**src/rtl/quire_pkg.sv**
```systemverilog
// Shared sizing, FSM states and segment addressing for the quire accumulator.
package quire_pkg;

  localparam int SEG_W     = 64;
  localparam int N_SEG     = 8;
  localparam int FLUSH_CYC = 8;

  localparam int IDX_W = $clog2(N_SEG);
  localparam int CNT_W = $clog2((FLUSH_CYC > N_SEG) ? FLUSH_CYC : N_SEG);

  typedef enum logic [1:0] {
    ACC   = 2'd0,
    FLUSH = 2'd1,
    DRAIN = 2'd2
  } state_t;

  // Even slices land on even segments, odd slices on the segment just above.
  function automatic logic [IDX_W-1:0] seg_sel(input logic [1:0] adr, input logic odd);
    return {adr, odd};
  endfunction

endpackage

```
**src/rtl/quire_segment.sv**
```systemverilog
// One carry-save quire segment: a value register plus its pending carry.
module quire_segment
  import quire_pkg::*;
#(
  parameter int W = SEG_W
) (
  input  logic         clk,
  input  logic         rst_n,
  input  logic         i_clear,
  input  logic [W-1:0] i_op,
  input  logic         i_cin,
  output logic [W-1:0] o_q,
  output logic         o_cout
);

  logic [W-1:0] r_q;
  logic         r_c;
  logic [W:0]   w_sum;

  assign w_sum  = {1'b0, r_q} + {1'b0, i_op} + {{W{1'b0}}, i_cin};
  assign o_q    = r_q;
  assign o_cout = r_c;

  // Add operand and neighbour carry; the carry-out waits one cycle in r_c.
  always_ff @(posedge clk or negedge rst_n) begin
    if (!rst_n) begin
      r_q <= '0;
      r_c <= 1'b0;
    end else if (i_clear) begin
      r_q <= '0;
      r_c <= 1'b0;
    end else begin
      r_q <= w_sum[W-1:0];
      r_c <= w_sum[W];
    end
  end

endmodule

```
**src/rtl/quire_accumulator.sv**
```systemverilog
// Exact 512-bit carry-save quire: accumulates product slices, resolves
// carries on finish, then streams the quire out LSB segment first.
module quire_accumulator
  import quire_pkg::*;
(
  input  logic             clk,
  input  logic             rst_n,
  input  logic             valid,
  input  logic             finish,
  input  logic             isInf,
  input  logic [SEG_W-1:0] frac_even,
  input  logic [SEG_W-1:0] frac_odd,
  input  logic [1:0]       adr_even,
  input  logic [1:0]       adr_odd,
  input  logic             sign_even,
  input  logic             sign_odd,
  output logic             in_ready,
  output logic             overrun,
  output logic             out_valid,
  output logic [SEG_W-1:0] out_data,
  output logic [IDX_W-1:0] out_idx,
  output logic             out_last,
  output logic             out_nar
);

  state_t             r_state;
  state_t             w_next;
  logic [CNT_W-1:0]   r_cnt;
  logic               r_nar;
  logic               w_accept;
  logic               w_clear;
  logic               w_last_drain;

  logic [IDX_W-1:0]   w_seg_even;
  logic [IDX_W-1:0]   w_seg_odd;
  logic [IDX_W-1:0]   w_upper;
  logic               w_upper_sign;
  logic [SEG_W-1:0]   w_op [N_SEG];
  logic [SEG_W-1:0]   w_q  [N_SEG];
  logic [N_SEG-1:0]   w_cin;
  logic [N_SEG-1:0]   w_cout;
  logic               w_unused_cout;

  logic               r_overrun;
  logic               r_out_valid;
  logic [SEG_W-1:0]   r_out_data;
  logic [IDX_W-1:0]   r_out_idx;
  logic               r_out_last;
  logic               r_out_nar;

  assign in_ready     = (r_state == ACC);
  assign w_accept     = valid & in_ready;
  assign w_last_drain = (r_state == DRAIN) && (r_cnt == CNT_W'(N_SEG - 1));
  assign w_clear      = w_last_drain;

  // Steer the two slices onto their segments and sign-extend above the upper one.
  always_comb begin
    w_seg_even   = seg_sel(adr_even, 1'b0);
    w_seg_odd    = seg_sel(adr_odd, 1'b1);
    w_upper      = (w_seg_odd > w_seg_even) ? w_seg_odd : w_seg_even;
    w_upper_sign = (w_seg_odd > w_seg_even) ? sign_odd : sign_even;
    for (int k = 0; k < N_SEG; k++) begin
      w_op[k] = '0;
      if (w_accept) begin
        if (IDX_W'(k) == w_seg_even) begin
          w_op[k] = frac_even;
        end else if (IDX_W'(k) == w_seg_odd) begin
          w_op[k] = frac_odd;
        end else if ((IDX_W'(k) > w_upper) && w_upper_sign) begin
          w_op[k] = '1;
        end
      end
    end
  end

  // Segment chain; the carry out of the top segment wraps away (mod 2^512).
  for (genvar k = 0; k < N_SEG; k++) begin : g_seg
    if (k == 0) begin : g_cin0
      assign w_cin[k] = 1'b0;
    end else begin : g_cink
      assign w_cin[k] = w_cout[k-1];
    end
    quire_segment #(.W(SEG_W)) u_seg (
      .clk     (clk),
      .rst_n   (rst_n),
      .i_clear (w_clear),
      .i_op    (w_op[k]),
      .i_cin   (w_cin[k]),
      .o_q     (w_q[k]),
      .o_cout  (w_cout[k])
    );
  end
  assign w_unused_cout = w_cout[N_SEG-1];

  // State register.
  always_ff @(posedge clk or negedge rst_n) begin
    if (!rst_n) r_state <= ACC;
    else        r_state <= w_next;
  end

  // Next state: ACC until finish, fixed-length FLUSH, then one DRAIN beat per segment.
  always_comb begin
    w_next = r_state;
    case (r_state)
      ACC:     if (finish) w_next = FLUSH;
      FLUSH:   if (r_cnt == CNT_W'(FLUSH_CYC - 1)) w_next = DRAIN;
      DRAIN:   if (w_last_drain) w_next = ACC;
      default: w_next = ACC;
    endcase
  end

  // Phase counter: restarts on every state change, idle in ACC.
  always_ff @(posedge clk or negedge rst_n) begin
    if (!rst_n) begin
      r_cnt <= '0;
    end else if ((r_state == ACC) || (r_state != w_next)) begin
      r_cnt <= '0;
    end else begin
      r_cnt <= r_cnt + 1'b1;
    end
  end

  // Sticky NaR flag for the current dot product.
  always_ff @(posedge clk or negedge rst_n) begin
    if (!rst_n) begin
      r_nar <= 1'b0;
    end else if (w_clear) begin
      r_nar <= 1'b0;
    end else if (w_accept && isInf) begin
      r_nar <= 1'b1;
    end
  end

  // Output beats and the overrun pulse for inputs offered while busy.
  always_ff @(posedge clk or negedge rst_n) begin
    if (!rst_n) begin
      r_overrun   <= 1'b0;
      r_out_valid <= 1'b0;
      r_out_data  <= '0;
      r_out_idx   <= '0;
      r_out_last  <= 1'b0;
      r_out_nar   <= 1'b0;
    end else begin
      r_overrun   <= (valid | finish) & ~in_ready;
      r_out_valid <= (r_state == DRAIN);
      r_out_last  <= w_last_drain;
      if (r_state == DRAIN) begin
        r_out_data <= w_q[r_cnt[IDX_W-1:0]];
        r_out_idx  <= r_cnt[IDX_W-1:0];
        r_out_nar  <= r_nar;
      end
    end
  end

  assign overrun   = r_overrun;
  assign out_valid = r_out_valid;
  assign out_data  = r_out_data;
  assign out_idx   = r_out_idx;
  assign out_last  = r_out_last;
  assign out_nar   = r_out_nar;

endmodule

```
**config.mk**
```make
export PLATFORM = ihp-sg13g2
export DESIGN_NAME = quire_accumulator
export DESIGN_NICKNAME = d
export VERILOG_FILES = /design/src/rtl/quire_pkg.sv /design/src/rtl/quire_segment.sv /design/src/rtl/quire_accumulator.sv
export SDC_FILE = /design/constraint.sdc
export NUM_CORES = 2
export LEC_CHECK = 0
export BUFFER_PORTS_ARGS = -buffer_cell sg13g2_buf_2
export CAP_MARGIN = 20
export CORE_UTILIZATION = 40
export DETAILED_ROUTE_END_ITERATION = 8
export SETUP_SLACK_MARGIN = 0.1
export SYNTH_ARGS = -nofsm -noshare
export SYNTH_HDL_FRONTEND = slang
export SYNTH_SLANG_ARGS = --single-unit
```
**constraint.sdc**
```tcl
create_clock -name clk -period 5.95 [get_ports clk]
set_input_delay 0.2975 -clock clk [delete_from_list [all_inputs] [get_ports clk]]
set_output_delay 0.2975 -clock clk [all_outputs]
set_load 0.05 [all_outputs]
```
**ihp-sg13g2_excerpts/config.mk**
```make
# Some lines of ihp-sg13g2/config.mk
# A value set with ?= is a default, which the design's own settings replace.
export DONT_USE_CELLS += \
sg13g2_lgcp_1 \
sg13g2_sighold \
sg13g2_slgcp_1 \
sg13g2_dfrbp_2
export CORE_MARGIN ?= 17.5
export PLACE_DENSITY ?= 0.65
export MIN_ROUTING_LAYER    ?= Metal2
export MAX_ROUTING_LAYER    ?= Metal5
```
**ihp-sg13g2_excerpts/tech.lef**
```lef
# Some lines of ihp-sg13g2/lef/sg13g2_tech.lef
LAYER Metal2
  TYPE ROUTING ;
  DIRECTION VERTICAL ;
  PITCH 0.48 ;
  WIDTH 0.20 ;
END Metal2
LAYER Metal3
  TYPE ROUTING ;
  DIRECTION HORIZONTAL ;
  PITCH 0.42 ;
  WIDTH 0.20 ;
END Metal3
LAYER Metal4
  TYPE ROUTING ;
  DIRECTION VERTICAL ;
  PITCH 0.48 ;
  WIDTH 0.20 ;
END Metal4
LAYER Metal5
  TYPE ROUTING ;
  DIRECTION HORIZONTAL ;
  PITCH 0.42 ;
  WIDTH 0.20 ;
END Metal5
# Some lines of ihp-sg13g2/lef/sg13g2_stdcell.lef
SITE CoreSite
  CLASS CORE ;
  SIZE 0.48 BY 3.78 ;
END CoreSite
```
**ihp-sg13g2_excerpts/setRC.tcl**
```tcl
# Some lines of ihp-sg13g2/setRC.tcl
# Resistance in kohm and capacitance in pF, per um of wire. Final timing uses extracted values instead.
set_layer_rc -layer Metal2 -resistance 2.53519E-03 -capacitance 1.69121E-04
set_layer_rc -layer Metal3 -resistance 1.54329E-03 -capacitance 1.82832E-04
set_layer_rc -layer Metal4 -resistance 6.31424E-04 -capacitance 1.66454E-04
set_layer_rc -layer Metal5 -resistance 6.84051E-04 -capacitance 8.57431E-05
set_wire_rc -signal -resistance 2.07259E-03 -capacitance 1.73072E-04
set_wire_rc -clock -resistance 2.48603E-03 -capacitance 1.44812E-04
```
**ihp-sg13g2_excerpts/cells.lib**
```liberty
/* An excerpt, not the whole library; the values are those that the flow read. It holds, for a
   selection of cell families, the type with the most instances after synthesis. It also covers part
   of the worst setup path after layout. Delay tables are given for some arcs of that path, cut to
   the rows and columns near its slews and loads. Where several tables fit an arc's edges, the
   slowest sets its delay; tables that set no delay on this path are left out. Further tables are
   examples, with their first few index points only. Other cells, attributes and tables are omitted.
   */
/* ihp-sg13g2/lib/sg13g2_stdcell_typ_1p20V_25C.lib */
library (sg13g2_stdcell_typ_1p20V_25C) {
  delay_model : table_lookup;
  capacitive_load_unit (1,pf);
  leakage_power_unit : "1pW";
  time_unit : "1ns";
  voltage_unit : "1V";
  input_threshold_pct_fall : 50;
  input_threshold_pct_rise : 50;
  nom_temperature : 25;
  nom_voltage : 1.2;
  output_threshold_pct_fall : 50;
  output_threshold_pct_rise : 50;
  slew_lower_threshold_pct_fall : 20;
  slew_lower_threshold_pct_rise : 20;
  slew_upper_threshold_pct_fall : 80;
  slew_upper_threshold_pct_rise : 80;
  operating_conditions (sg13g2_stdcell_typ_1p20V_25C) {
    process : 1;
    temperature : 25;
    voltage : 1.2;
  }
  power_lut_template (POWER_7x7ds1) {
    variable_1 : input_transition_time;
    variable_2 : total_output_net_capacitance;
  }
  lu_table_template (TIMING_DELAY_7x7ds1) {
    variable_1 : input_net_transition;
    variable_2 : total_output_net_capacitance;
  }
  cell (sg13g2_a21oi_1) {
    area : 9.072;
    cell_leakage_power : 114.477;
    pin (Y) {
      direction : "output";
      function : "!((A1*A2)+B1)";
      timing () {
        related_pin : "A2";
        timing_sense : negative_unate;
        timing_type : combinational;
        cell_fall (TIMING_DELAY_7x7ds1) {
          index_1 ("0.0966, 0.174, 0.3294");
          index_2 ("0.001, 0.0234");
          values ( \
            "0.0725252, 0.175583", \
            "0.0914559, 0.207923", \
            "0.117786, 0.261257" \
          );
        }
      }
    }
    pin (A1) {
      direction : "input";
      capacitance : 0.00301392;
    }
    pin (A2) {
      direction : "input";
      capacitance : 0.00304949;
    }
    pin (B1) {
      direction : "input";
      capacitance : 0.00287829;
    }
  }
  cell (sg13g2_buf_1) {
    area : 7.2576;
    cell_leakage_power : 110.317;
    pin (X) {
      direction : "output";
      function : "A";
      timing () {
        related_pin : "A";
        timing_sense : positive_unate;
        timing_type : combinational;
        cell_rise (TIMING_DELAY_7x7ds1) {
          index_1 ("0.174, 0.3294, 0.6408");
          index_2 ("0.039, 0.0648, 0.108");
          values ( \
            "0.214343, 0.286279, 0.406452", \
            "0.246186, 0.317797, 0.437829", \
            "0.292117, 0.363637, 0.483223" \
          );
        }
      }
    }
    pin (A) {
      direction : "input";
      capacitance : 0.00226339;
    }
  }
  cell (sg13g2_dfrbpq_1) {
    area : 48.9888;
    pin (Q) {
      direction : "output";
      function : "IQ";
      timing () {
        related_pin : "CLK";
        timing_sense : non_unate;
        timing_type : rising_edge;
        cell_fall (TIMING_DELAY_7x7ds1) {
          index_1 ("0.0186, 0.0966");
          index_2 ("0.0234, 0.039");
          values ( \
            "0.209118, 0.243731", \
            "0.246853, 0.281603" \
          );
        }
      }
    }
    pin (CLK) {
      direction : "input";
      capacitance : 0.00276968;
    }
    pin (D) {
      direction : "input";
      capacitance : 0.00141962;
    }
    pin (RESET_B) {
      direction : "input";
      capacitance : 0.00508666;
    }
    ff (IQ,IQN) {
      clear : "RESET_B'";
      clocked_on : "CLK";
      next_state : "D";
    }
  }
  cell (sg13g2_mux4_1) {
    area : 38.1024;
    pin (X) {
      direction : "output";
      function : "(A0*(!S0*!S1))+(A1*(S0*!S1))+(A2*(!S0*S1))+(A3*(S0*S1))";
      timing () {
        related_pin : "A0";
        timing_sense : positive_unate;
        timing_type : combinational;
        cell_rise (TIMING_DELAY_7x7ds1) {
          index_1 ("0.0186, 0.0966");
          index_2 ("0.001, 0.0234, 0.039");
          values ( \
            "0.137493, 0.217175, 0.262142", \
            "0.170446, 0.250263, 0.295247" \
          );
        }
      }
    }
    pin (A0) {
      direction : "input";
      capacitance : 0.0027824;
    }
    pin (A1) {
      direction : "input";
      capacitance : 0.00275974;
    }
    pin (A2) {
      direction : "input";
      capacitance : 0.00278105;
    }
    pin (A3) {
      direction : "input";
      capacitance : 0.00284281;
    }
    pin (S0) {
      direction : "input";
      capacitance : 0.00824878;
    }
    pin (S1) {
      direction : "input";
      capacitance : 0.00501805;
    }
  }
  cell (sg13g2_nor2_1) {
    area : 7.2576;
    cell_leakage_power : 82.9235;
    pin (Y) {
      direction : "output";
      function : "!(A+B)";
      timing () {
        related_pin : "B";
        timing_sense : negative_unate;
        timing_type : combinational;
        cell_rise (TIMING_DELAY_7x7ds1) {
          index_1 ("0.0186, 0.0966");
          index_2 ("0.001, 0.0234, 0.039");
          values ( \
            "0.0354437, 0.167884, 0.257977", \
            "0.0583183, 0.203188, 0.293381" \
          );
        }
      }
    }
    pin (A) {
      direction : "input";
      capacitance : 0.00304068;
    }
    pin (B) {
      direction : "input";
      capacitance : 0.00291906;
    }
  }
  cell (sg13g2_o21ai_1) {
    area : 9.072;
    cell_leakage_power : 126.64;
    pin (Y) {
      direction : "output";
      function : "!((A1+A2)*B1)";
      timing () {
        related_pin : "A2";
        timing_sense : negative_unate;
        timing_type : combinational;
        cell_rise (TIMING_DELAY_7x7ds1) {
          index_1 ("0.0186, 0.0966, 0.174, 0.3294");
          index_2 ("0.001, 0.0234, 0.039");
          values ( \
            "0.0584838, 0.216364, 0.323736", \
            "0.0878974, 0.251992, 0.359716", \
            "0.108542, 0.286795, 0.394957", \
            "0.138326, 0.351492, 0.466028" \
          );
        }
      }
      internal_power () {
        related_pin : "B1";
        rise_power (POWER_7x7ds1) {
          index_1 ("0.0186, 0.0966");
          index_2 ("0.001, 0.0234, 0.039");
          values ( \
            "0.00172614, 0.00224959, 0.00224182", \
            "0.00156982, 0.00200902, 0.00204874" \
          );
        }
      }
    }
    pin (A1) {
      direction : "input";
      capacitance : 0.00337155;
    }
    pin (A2) {
      direction : "input";
      capacitance : 0.0033406;
    }
    pin (B1) {
      direction : "input";
      capacitance : 0.00320963;
    }
  }
  cell (sg13g2_xnor2_1) {
    area : 14.5152;
    pin (Y) {
      direction : "output";
      function : "!(A^B)";
      timing () {
        related_pin : "B";
        timing_sense : positive_unate;
        timing_type : combinational;
        when : "A";
        cell_rise (TIMING_DELAY_7x7ds1) {
          index_1 ("0.0966, 0.174, 0.3294");
          index_2 ("0.001, 0.0234, 0.039");
          values ( \
            "0.100331, 0.168662, 0.211868", \
            "0.121679, 0.190904, 0.234317", \
            "0.151833, 0.223555, 0.266759" \
          );
        }
      }
    }
    pin (A) {
      direction : "input";
      capacitance : 0.00562179;
    }
    pin (B) {
      direction : "input";
      capacitance : 0.00508831;
    }
  }
}
```
* Yosys cells after proc, flatten, opt, wreduce, memory -nomap -nowiden
Index checks and enable logic that the tools add are counted.
Storage, ports and cells: output and inout bits 72, logic and storage cells 128, register bits after elaboration 596
Operators by class: muxes and demuxes 50, equal/unequal tests 10, reduce and logical (&&, ||, !) cells 14, magnitude comparators 9, bitwise gates (word level) 5, add/subtract/negate cells 16
Operators with widths (number):
- $mux 64 | 33
- $add 64x64->65 | 7
- $add 65x1->65 | 6
- $bmux 64 s3 | 1
- $add 64x1->64 | 1
- $add 64x64->64 | 1
- $gt 3x3->1 const A | 4
- $mux 1 | 10
- $logic_and 1x1->1 | 9
- $eq 2x2->1 const A | 4
- $gt 2x3->1 const A | 2
- $logic_not 2->1 | 3
- $mux 2 | 3
- $mux 3 | 2
- $pmux 2 s3 | 1
- $eq 1x2->1 const A | 2
- $ge 4x4->1 const B | 1
- $not 3->4 | 1
- $add 3x1->3 const B | 1
- $eq 3x3->1 const B | 1
- $gt 1x3->1 const A | 1
- $gt 3x3->1 | 1
- $and 1x1->1 | 2
- $eq 2x1->1 const B | 1
- other kinds (6) | 6

* Depth between registers and ports, before layout
depth after elaboration 10, depth in mapped cells 33

* Hierarchy
A second synthesis with hierarchy kept.
Unflattened totals: cell total of the unflattened synthesis 8998, area, all modules 113329.8 um^2
Modules (own cells, without submodules):
- quire_segment | instances 8, area each 11156.2 um^2, cells each 876, sequential area each 3184.3 um^2
- quire_accumulator | instances 1, area each 24080.1 um^2, cells each 1990, sequential area each 3772.1 um^2

* Least setup slack after synthesis
No wires, ideal clock.
path type flip-flop to flip-flop, start point register r_state[0], end point register g_seg[3].u_seg.r_q[62], stages on the path, launching flop included 32, data required time 5.830 ns, path slack 2.574 ns, arrival 3.256 ns, library setup time 0.120 ns, path through dfrbpq_1 > buf_16 > or2_1 > buf_8 > inv_8 > buf_16 > nand2_2 > buf_4 > nor4_2 > buf_8 > buf_16 > a21o_2 > xnor2_1 > o21ai_1 > nand3b_1 > or3_2 > nand4_1 > nand3_1 > a221oi_1 > buf_4 > o21ai_1 > buf_4 > a21o_1 > buf_4 > a21o_2 > a21oi_2 > a22oi_1 > a21o_1 > buf_4 > a21o_2 > xnor2_1 > nor2_2
Between the ends: cells in the longest elaborated chain, start to end 6, elaborated cells between the ends (all ways) 8
Ends and longest elaborated chain:
- from (decl) | RTL line quire_accumulator.sv:26 | state_t r_state;
- from (signal assigned) | RTL line quire_accumulator.sv:98 | else r_state <= w_next;
- $logic_not 2->1 | RTL line quire_accumulator.sv:51 | assign in_ready = (r_state == ACC);
- via in_ready | RTL line quire_accumulator.sv:17 | output logic in_ready,
- $and 1x1->1 | RTL line quire_accumulator.sv:52 | assign w_accept = valid & in_ready;
- $mux 64 | RTL line quire_accumulator.sv:64 | if (w_accept) begin
- $add 64x64->65 | RTL line quire_segment.sv:20 | assign w_sum = {1'b0, r_q} + {1'b0, i_op} + {{W{1'b0}}, i_cin};
- $add 65x1->65 | RTL line quire_segment.sv:20
- $mux 64 | RTL line quire_segment.sv:29 | end else if (i_clear) begin
- to (signal assigned) | RTL line quire_segment.sv:33 | r_q <= w_sum[W-1:0];
- to (decl) | RTL line quire_segment.sv:16 | logic [W-1:0] r_q;
The timed path passes the listed nets, and every way through them passes these cells. A chain may end at the register's enable or synchronous reset.

* Worst setup path in the final report
start point register r_state[0], end point register g_seg[2].u_seg.r_q[63]
Between the ends: cells in the longest elaborated chain, start to end 6, elaborated cells between the ends (all ways) 8
Ends and longest elaborated chain (RTL line):
- $logic_not 2->1 | quire_accumulator.sv:51
- $and 1x1->1 | quire_accumulator.sv:52
- $mux 64 | quire_accumulator.sv:64
- $add 64x64->65 | quire_segment.sv:20
- $add 65x1->65 | quire_segment.sv:20
- $mux 64 (*) | quire_segment.sv:29
- to (signal assigned) | quire_segment.sv:33
- to (decl) | quire_segment.sv:16
Mark *: on every way between the ends. The rest lies on a longest branch, timed or not.

* The excerpt's cells in the synthesized netlist
Cells by type:
- o21ai_1 | number 1569, total area 14234.0 um^2
- nor2_1 | number 1486, total area 10784.8 um^2
- a21oi_1 | number 1239, total area 11240.2 um^2
- buf_1 | number 1152, total area 8360.8 um^2
- xnor2_1 | number 865, total area 12555.6 um^2
- dfrbpq_1 | number 596, total area 29197.3 um^2
- mux4_1 | number 149, total area 5677.3 um^2
- other types (35) | number 5336, total area 54146.0 um^2
- all cells | number 12392, total area 146196.0 um^2

* Worst setup path after layout, arc by arc
Loads are pin plus wire capacitance. Wire resistance can move a delay away from a plain table lookup.
Launch: path type flip-flop to flip-flop, clock arrival at the launching flip-flop 0.3718 ns
Arc by arc:
- dfrbpq_1 | timing arc CLK->Q, transitions rise->fall, input wire delay 0.0000 ns, input slew 0.0247 ns, load capacitance 0.0288 pF, arc delay 0.2236 ns, arrival at the output 0.5954 ns
- buf_1 | timing arc A->X, transitions fall->fall, input wire delay 0.0002 ns, input slew 0.0940 ns, load capacitance 0.0623 pF, arc delay 0.2260 ns, arrival at the output 0.8217 ns
- buf_1 | timing arc A->X, transitions fall->fall, input wire delay 0.0036 ns, input slew 0.1968 ns, load capacitance 0.0562 pF, arc delay 0.2407 ns, arrival at the output 1.0660 ns
- buf_1 | timing arc A->X, transitions fall->fall, input wire delay 0.0012 ns, input slew 0.1787 ns, load capacitance 0.0533 pF, arc delay 0.2308 ns, arrival at the output 1.2979 ns
- buf_1 | timing arc A->X, transitions fall->fall, input wire delay 0.0013 ns, input slew 0.1699 ns, load capacitance 0.0399 pF, arc delay 0.1990 ns, arrival at the output 1.4982 ns
- nand2b_1 | timing arc A_N->Y, transitions fall->fall, input wire delay 0.0008 ns, input slew 0.1293 ns, load capacitance 0.0080 pF, arc delay 0.1334 ns, arrival at the output 1.6324 ns
- nor2_1 | timing arc B->Y, transitions fall->rise, input wire delay 0.0000 ns, input slew 0.0616 ns, load capacitance 0.0256 pF, arc delay 0.2000 ns, arrival at the output 1.8324 ns
- buf_1 | timing arc A->X, transitions rise->rise, input wire delay 0.0003 ns, input slew 0.2248 ns, load capacitance 0.0432 pF, arc delay 0.2359 ns, arrival at the output 2.0686 ns
- buf_1 | timing arc A->X, transitions rise->rise, input wire delay 0.0011 ns, input slew 0.1816 ns, load capacitance 0.0412 pF, arc delay 0.2216 ns, arrival at the output 2.2913 ns
- nand2_1 | timing arc B->Y, transitions rise->fall, input wire delay 0.0006 ns, input slew 0.1736 ns, load capacitance 0.0194 pF, arc delay 0.1742 ns, arrival at the output 2.4662 ns
- o21ai_1 | timing arc A2->Y, transitions fall->rise, input wire delay 0.0001 ns, input slew 0.1379 ns, load capacitance 0.0044 pF, arc delay 0.1247 ns, arrival at the output 2.5911 ns
- mux4_1 | timing arc A0->X, transitions rise->rise, input wire delay 0.0000 ns, input slew 0.0963 ns, load capacitance 0.0245 pF, arc delay 0.2532 ns, arrival at the output 2.8443 ns
- [... 3 more ...]
- o21ai_1 | timing arc A2->Y, transitions fall->rise, input wire delay 0.0006 ns, input slew 0.1692 ns, load capacitance 0.0103 pF, arc delay 0.1811 ns, arrival at the output 3.6414 ns
- nor4_1 | timing arc A->Y, transitions rise->fall, input wire delay 0.0001 ns, input slew 0.1491 ns, load capacitance 0.0078 pF, arc delay 0.1025 ns, arrival at the output 3.7440 ns
- nor2_2 | timing arc A->Y, transitions fall->rise, input wire delay 0.0001 ns, input slew 0.0673 ns, load capacitance 0.0168 pF, arc delay 0.1041 ns, arrival at the output 3.8481 ns
- a21o_2 | timing arc A1->X, transitions rise->rise, input wire delay 0.0002 ns, input slew 0.0906 ns, load capacitance 0.0106 pF, arc delay 0.1374 ns, arrival at the output 3.9857 ns
- a22oi_1 | timing arc A2->Y, transitions rise->fall, input wire delay 0.0001 ns, input slew 0.0398 ns, load capacitance 0.0113 pF, arc delay 0.1012 ns, arrival at the output 4.0870 ns
- o21ai_1 | timing arc A2->Y, transitions fall->rise, input wire delay 0.0001 ns, input slew 0.0937 ns, load capacitance 0.0133 pF, arc delay 0.1767 ns, arrival at the output 4.2638 ns
- a221oi_1 | timing arc B1->Y, transitions rise->fall, input wire delay 0.0001 ns, input slew 0.1653 ns, load capacitance 0.0205 pF, arc delay 0.2000 ns, arrival at the output 4.4640 ns
- o21ai_1 | timing arc A1->Y, transitions fall->rise, input wire delay 0.0003 ns, input slew 0.2046 ns, load capacitance 0.0136 pF, arc delay 0.2173 ns, arrival at the output 4.6816 ns
- a21oi_1 | timing arc A2->Y, transitions rise->fall, input wire delay 0.0002 ns, input slew 0.1763 ns, load capacitance 0.0041 pF, arc delay 0.1080 ns, arrival at the output 4.7899 ns
- o21ai_1 | timing arc A2->Y, transitions fall->rise, input wire delay 0.0000 ns, input slew 0.0848 ns, load capacitance 0.0067 pF, arc delay 0.1247 ns, arrival at the output 4.9147 ns
- xnor2_1 | timing arc B->Y, transitions rise->rise, input wire delay 0.0001 ns, input slew 0.1058 ns, load capacitance 0.0044 pF, arc delay 0.1132 ns, arrival at the output 5.0279 ns
- nor2_1 | timing arc B->Y, transitions rise->fall, input wire delay 0.0000 ns, input slew 0.0780 ns, load capacitance 0.0030 pF, arc delay 0.0444 ns, arrival at the output 5.0724 ns
End of the path: arrival 5.0724 ns, data required time 6.1992 ns, path slack 1.1268 ns

==> results.py <==
metrics = {
    "worst_setup_path": {
        "cpMaxStageDelayCell": "nor4_1",
        "max_stage_delay_ns": 0.28,
        "cp.depth": 26,
        "end_kind": "flop",
        "crit_path_frequent_cell": "buf_1",
        "crit_fanout": 8,
        "critPathLaunchType": "flop",
        "worstRegToRegCells": 26,
        "crit_family": "compound AO/OA/AOI/OAI gates",
        "cp.required_ns": 6.20,
        "crit_type": "reg2reg",
        "path_buf_inv": 6,
        "critPathLaunch": "r_state[0]",
        "r2r_slack_ns": 1.13,
        "cp.arrival_ns": 5.07,
        "reg2reg_from": "r_state[0]",
    },
    "power_and_ir_drop": {
        "vdd_ir_drop_max_mv": 5.97,
        "p_leak_nw": 14100,
        "power.total_mw": 27.4,
        "powerDensity_mw_per_mm2": 189,
    },
    "layout": {
        "n_fill_cell": 23895,
        "layout_commonest_cell": "o21ai_1",
        "stdcell_area_mm2": 0.145,
        "layout_common_cells": "o21ai_1 (1,569), nor2_1 (1,486), buf_1 (1,398)",
        "final_nets": 12388,
        "syn_to_final_growth_pct": -0.602,
        "drive_gt1_share_pct": 3.49,
    },
    "placement": {
        "dp_hpwl_mm": 343,
        "port_buffers": 210,
        "place.gp.congestion": 0.543,
        "place_area_mm2": 0.141,
    },
    "sta": {
        "fin_tns_setup_ns": 0,
        "fmax_mhz": 207,
        "tightest_slew_ns": 0.922,
        "max-slew-margin-rel_pct": 63.2,
        "hold_viol": 0,
        "fin_skew_ns": 0.0190,
        "rsz0062_at_grt": "no",
        "period_needed_ns": 4.82,
        "fin_crit_sh_pct": 81.1,
        "setup_viol": 0,
        "holdWs_ns": 0.201,
        "slew_viol_final": 0,
        "drv_fanout": 1,
    },
    "clock_network": {
        "htreeDepth": 4,
        "clk_root_buffer_cell": "buf_16",
        "clk_path_buf_depth": 3,
        "clk_latency_ns": 0.38,
        "cts_tree": "done",
        "cts_resized": 0,
        "clk_pin_slew_ns": 0.03,
        "numCtsBuffers": 92,
        "clkSinkCount": 596,
    },
    "min_path": {
        "holdPathStages": 4,
        "min-delay-start": "frac_odd[0]",
        "hp-class": "in2reg",
    },
    "floorplan": {
        "die_w_um": 640,
        "row_count": 159,
        "core_mm2": 0.363,
        "die-height_um": 640,
        "io-pin-count": 211,
        "die-area_mm2": 0.409,
        "start_util_pct": 40.3,
        "taps": 0,
    },
    "detailed_routing": {
        "drt_first_pass_iters": 5,
        "drc": 0,
        "drt-initial-drc-count": 7006,
        "wl_per_cell_um": 33.7,
        "ant_nets": 0,
        "viasPerCell": 7.10,
        "vias": 87074,
        "wl_mm": 413,
    },
    "logic_synthesis": {
        "synth-seq-cells": 596,
        "ys.flop_type": "dfrbpq_1",
        "netlist_area_mm2": 0.146,
        "syn_inst": 12392,
        "synthDistinctLibCells": 42,
        "synth_warnings": 1,
        "syn-num-nets": 12531,
        "seq_area_frac_synth_pct": 20.0,
        "synth.avg_cell_area_um2": 11.8,
    },
    "grt": {
        "grt_pass1_wl_mm": 605,
        "grt_overflow": 0,
        "grt_pass1_vias": 82770,
        "grt_start_max_net_pins": 17,
        "grtUsageTotal_pct": 12.5,
        "antenna_found_initial": 3,
    },
    "status": {
        "status": "finished, violations left",
        "violations": "fanout limit",
    },
    "run": {
        "max-cap-violations": 0,
    },
}
==> flip-flops by register name, indices dropped and copies added, names as in the netlist <==
name / cells
r_cnt: 3
r_nar: 1
out_last: 1
g_seg.u_seg.o_q: 512
out_idx: 3
out_valid: 1
out_data: 64
r_state: 2
g_seg.u_seg.o_cout: 7
out_nar: 1
overrun: 1
==> what timing repair did <==
action                                 CTS  global route
endpoints found under the hold margin    3             0
setup buffers                            0             0
hold buffers                             3             0
setup endpoints to repair                0             0
==> cell usage after synthesis (39+ instances only) <==
cell	count	share of area, %
nand3b_1	49	0.43
inv_1	421	1.6
nor2_1	1486	7.4
buf_1	1152	5.7
nor2b_1	175	1.1
xnor2_1	865	8.6
a22oi_1	461	3.4
buf_2	447	2.8
a21o_1	298	2.6
nor3_1	341	2.1
and2_1	273	1.7
o21ai_1	1569	9.7
buf_8	93	1.5
mux2_1	39	0.48
nor4_1	126	0.94
mux4_1	149	3.9
a21oi_1	1239	7.7
dfrbpq_1	596	20
or2_1	199	1.2
nand4_1	170	1.3
buf_4	164	1.6
xor2_1	175	1.7
a221oi_1	156	1.5
and3_1	67	0.58
nand3_1	473	2.9
nand2_1	856	4.2
nand2b_1	153	0.95
==> worst paths after layout <==
path	endpoint
min	g_seg[1].u_seg.o_q[0]
min in group asynchronous	g_seg[0].u_seg.o_q[3]
min reg2reg	r_nar
max reg2reg	g_seg[2].u_seg.o_q[63]
max in group asynchronous	g_seg[1].u_seg.o_q[34]
max	g_seg[2].u_seg.o_q[63]
==> report_power, final <==
part | total, mW | internal, mW | switching [mW]
clock | 3.76 | 2.37 | 1.38
sequential | 10.5 | 8.14 | 2.34
combinational | 13.2 | 5.37 | 7.83
==> cells by family (layout without fill, tap and decap cells) <==
family / count (synthesis) / in the layout / share of synthesized area [%]
mux: 188 / 188 / 4.37
buf+inv: 2293 / 2155 / 13.6
other cells: 0 / 2 / 0
flops: 596 / 596 / 20.0
xor+xnor: 1040 / 1040 / 10.3
simple gates: 4524 / 4524 / 26.4
compound gates: 3751 / 3751 / 25.3
==> tightest hold or removal path, stage by stage <==
cell	delay [ns]
buf_2	0.10
nand2_1	0.05
xnor2_1	0.07
nor2_1	0.03
==> cell type report <==
type | count | area [um^2] | share of cell area, %
multi-input cells | 9503 | 97100 | 66.8
diodes | 2 | 10.9 | 0.00749
inverters | 423 | 2320 | 1.59
repair buffers | 1633 | 12300 | 8.48
flip-flops and latches | 596 | 29200 | 20.1
clock inverters | 2 | 14.5 | 0.00999
clock buffers | 97 | 4400 | 3.03
==> per-layer routing <==
layer / GRT usage [%] / vias up / routed length [um]
Metal5: 0.203 / - / 3360
Metal4: 0.599 / 214 / 27500
Metal3: 23.5 / 3684 / 210000
Metal2: 25.9 / 40788 / 172000
Metal1: - / 42388 / -
==> per-stage QoR <==
step	setup WS [ns]	util [%]	cells
2_1_floorplan	2.57	-	12392
6_report	1.13	40.0	12256
5_1_grt	0.803	40.0	12254
4_1_cts	1.16	40.0	12254
3_3_place_gp	1.01	38.8	12152
3_5_place_dp	0.943	38.8	12152
Note: power is estimated with default switching activity, not from simulation.
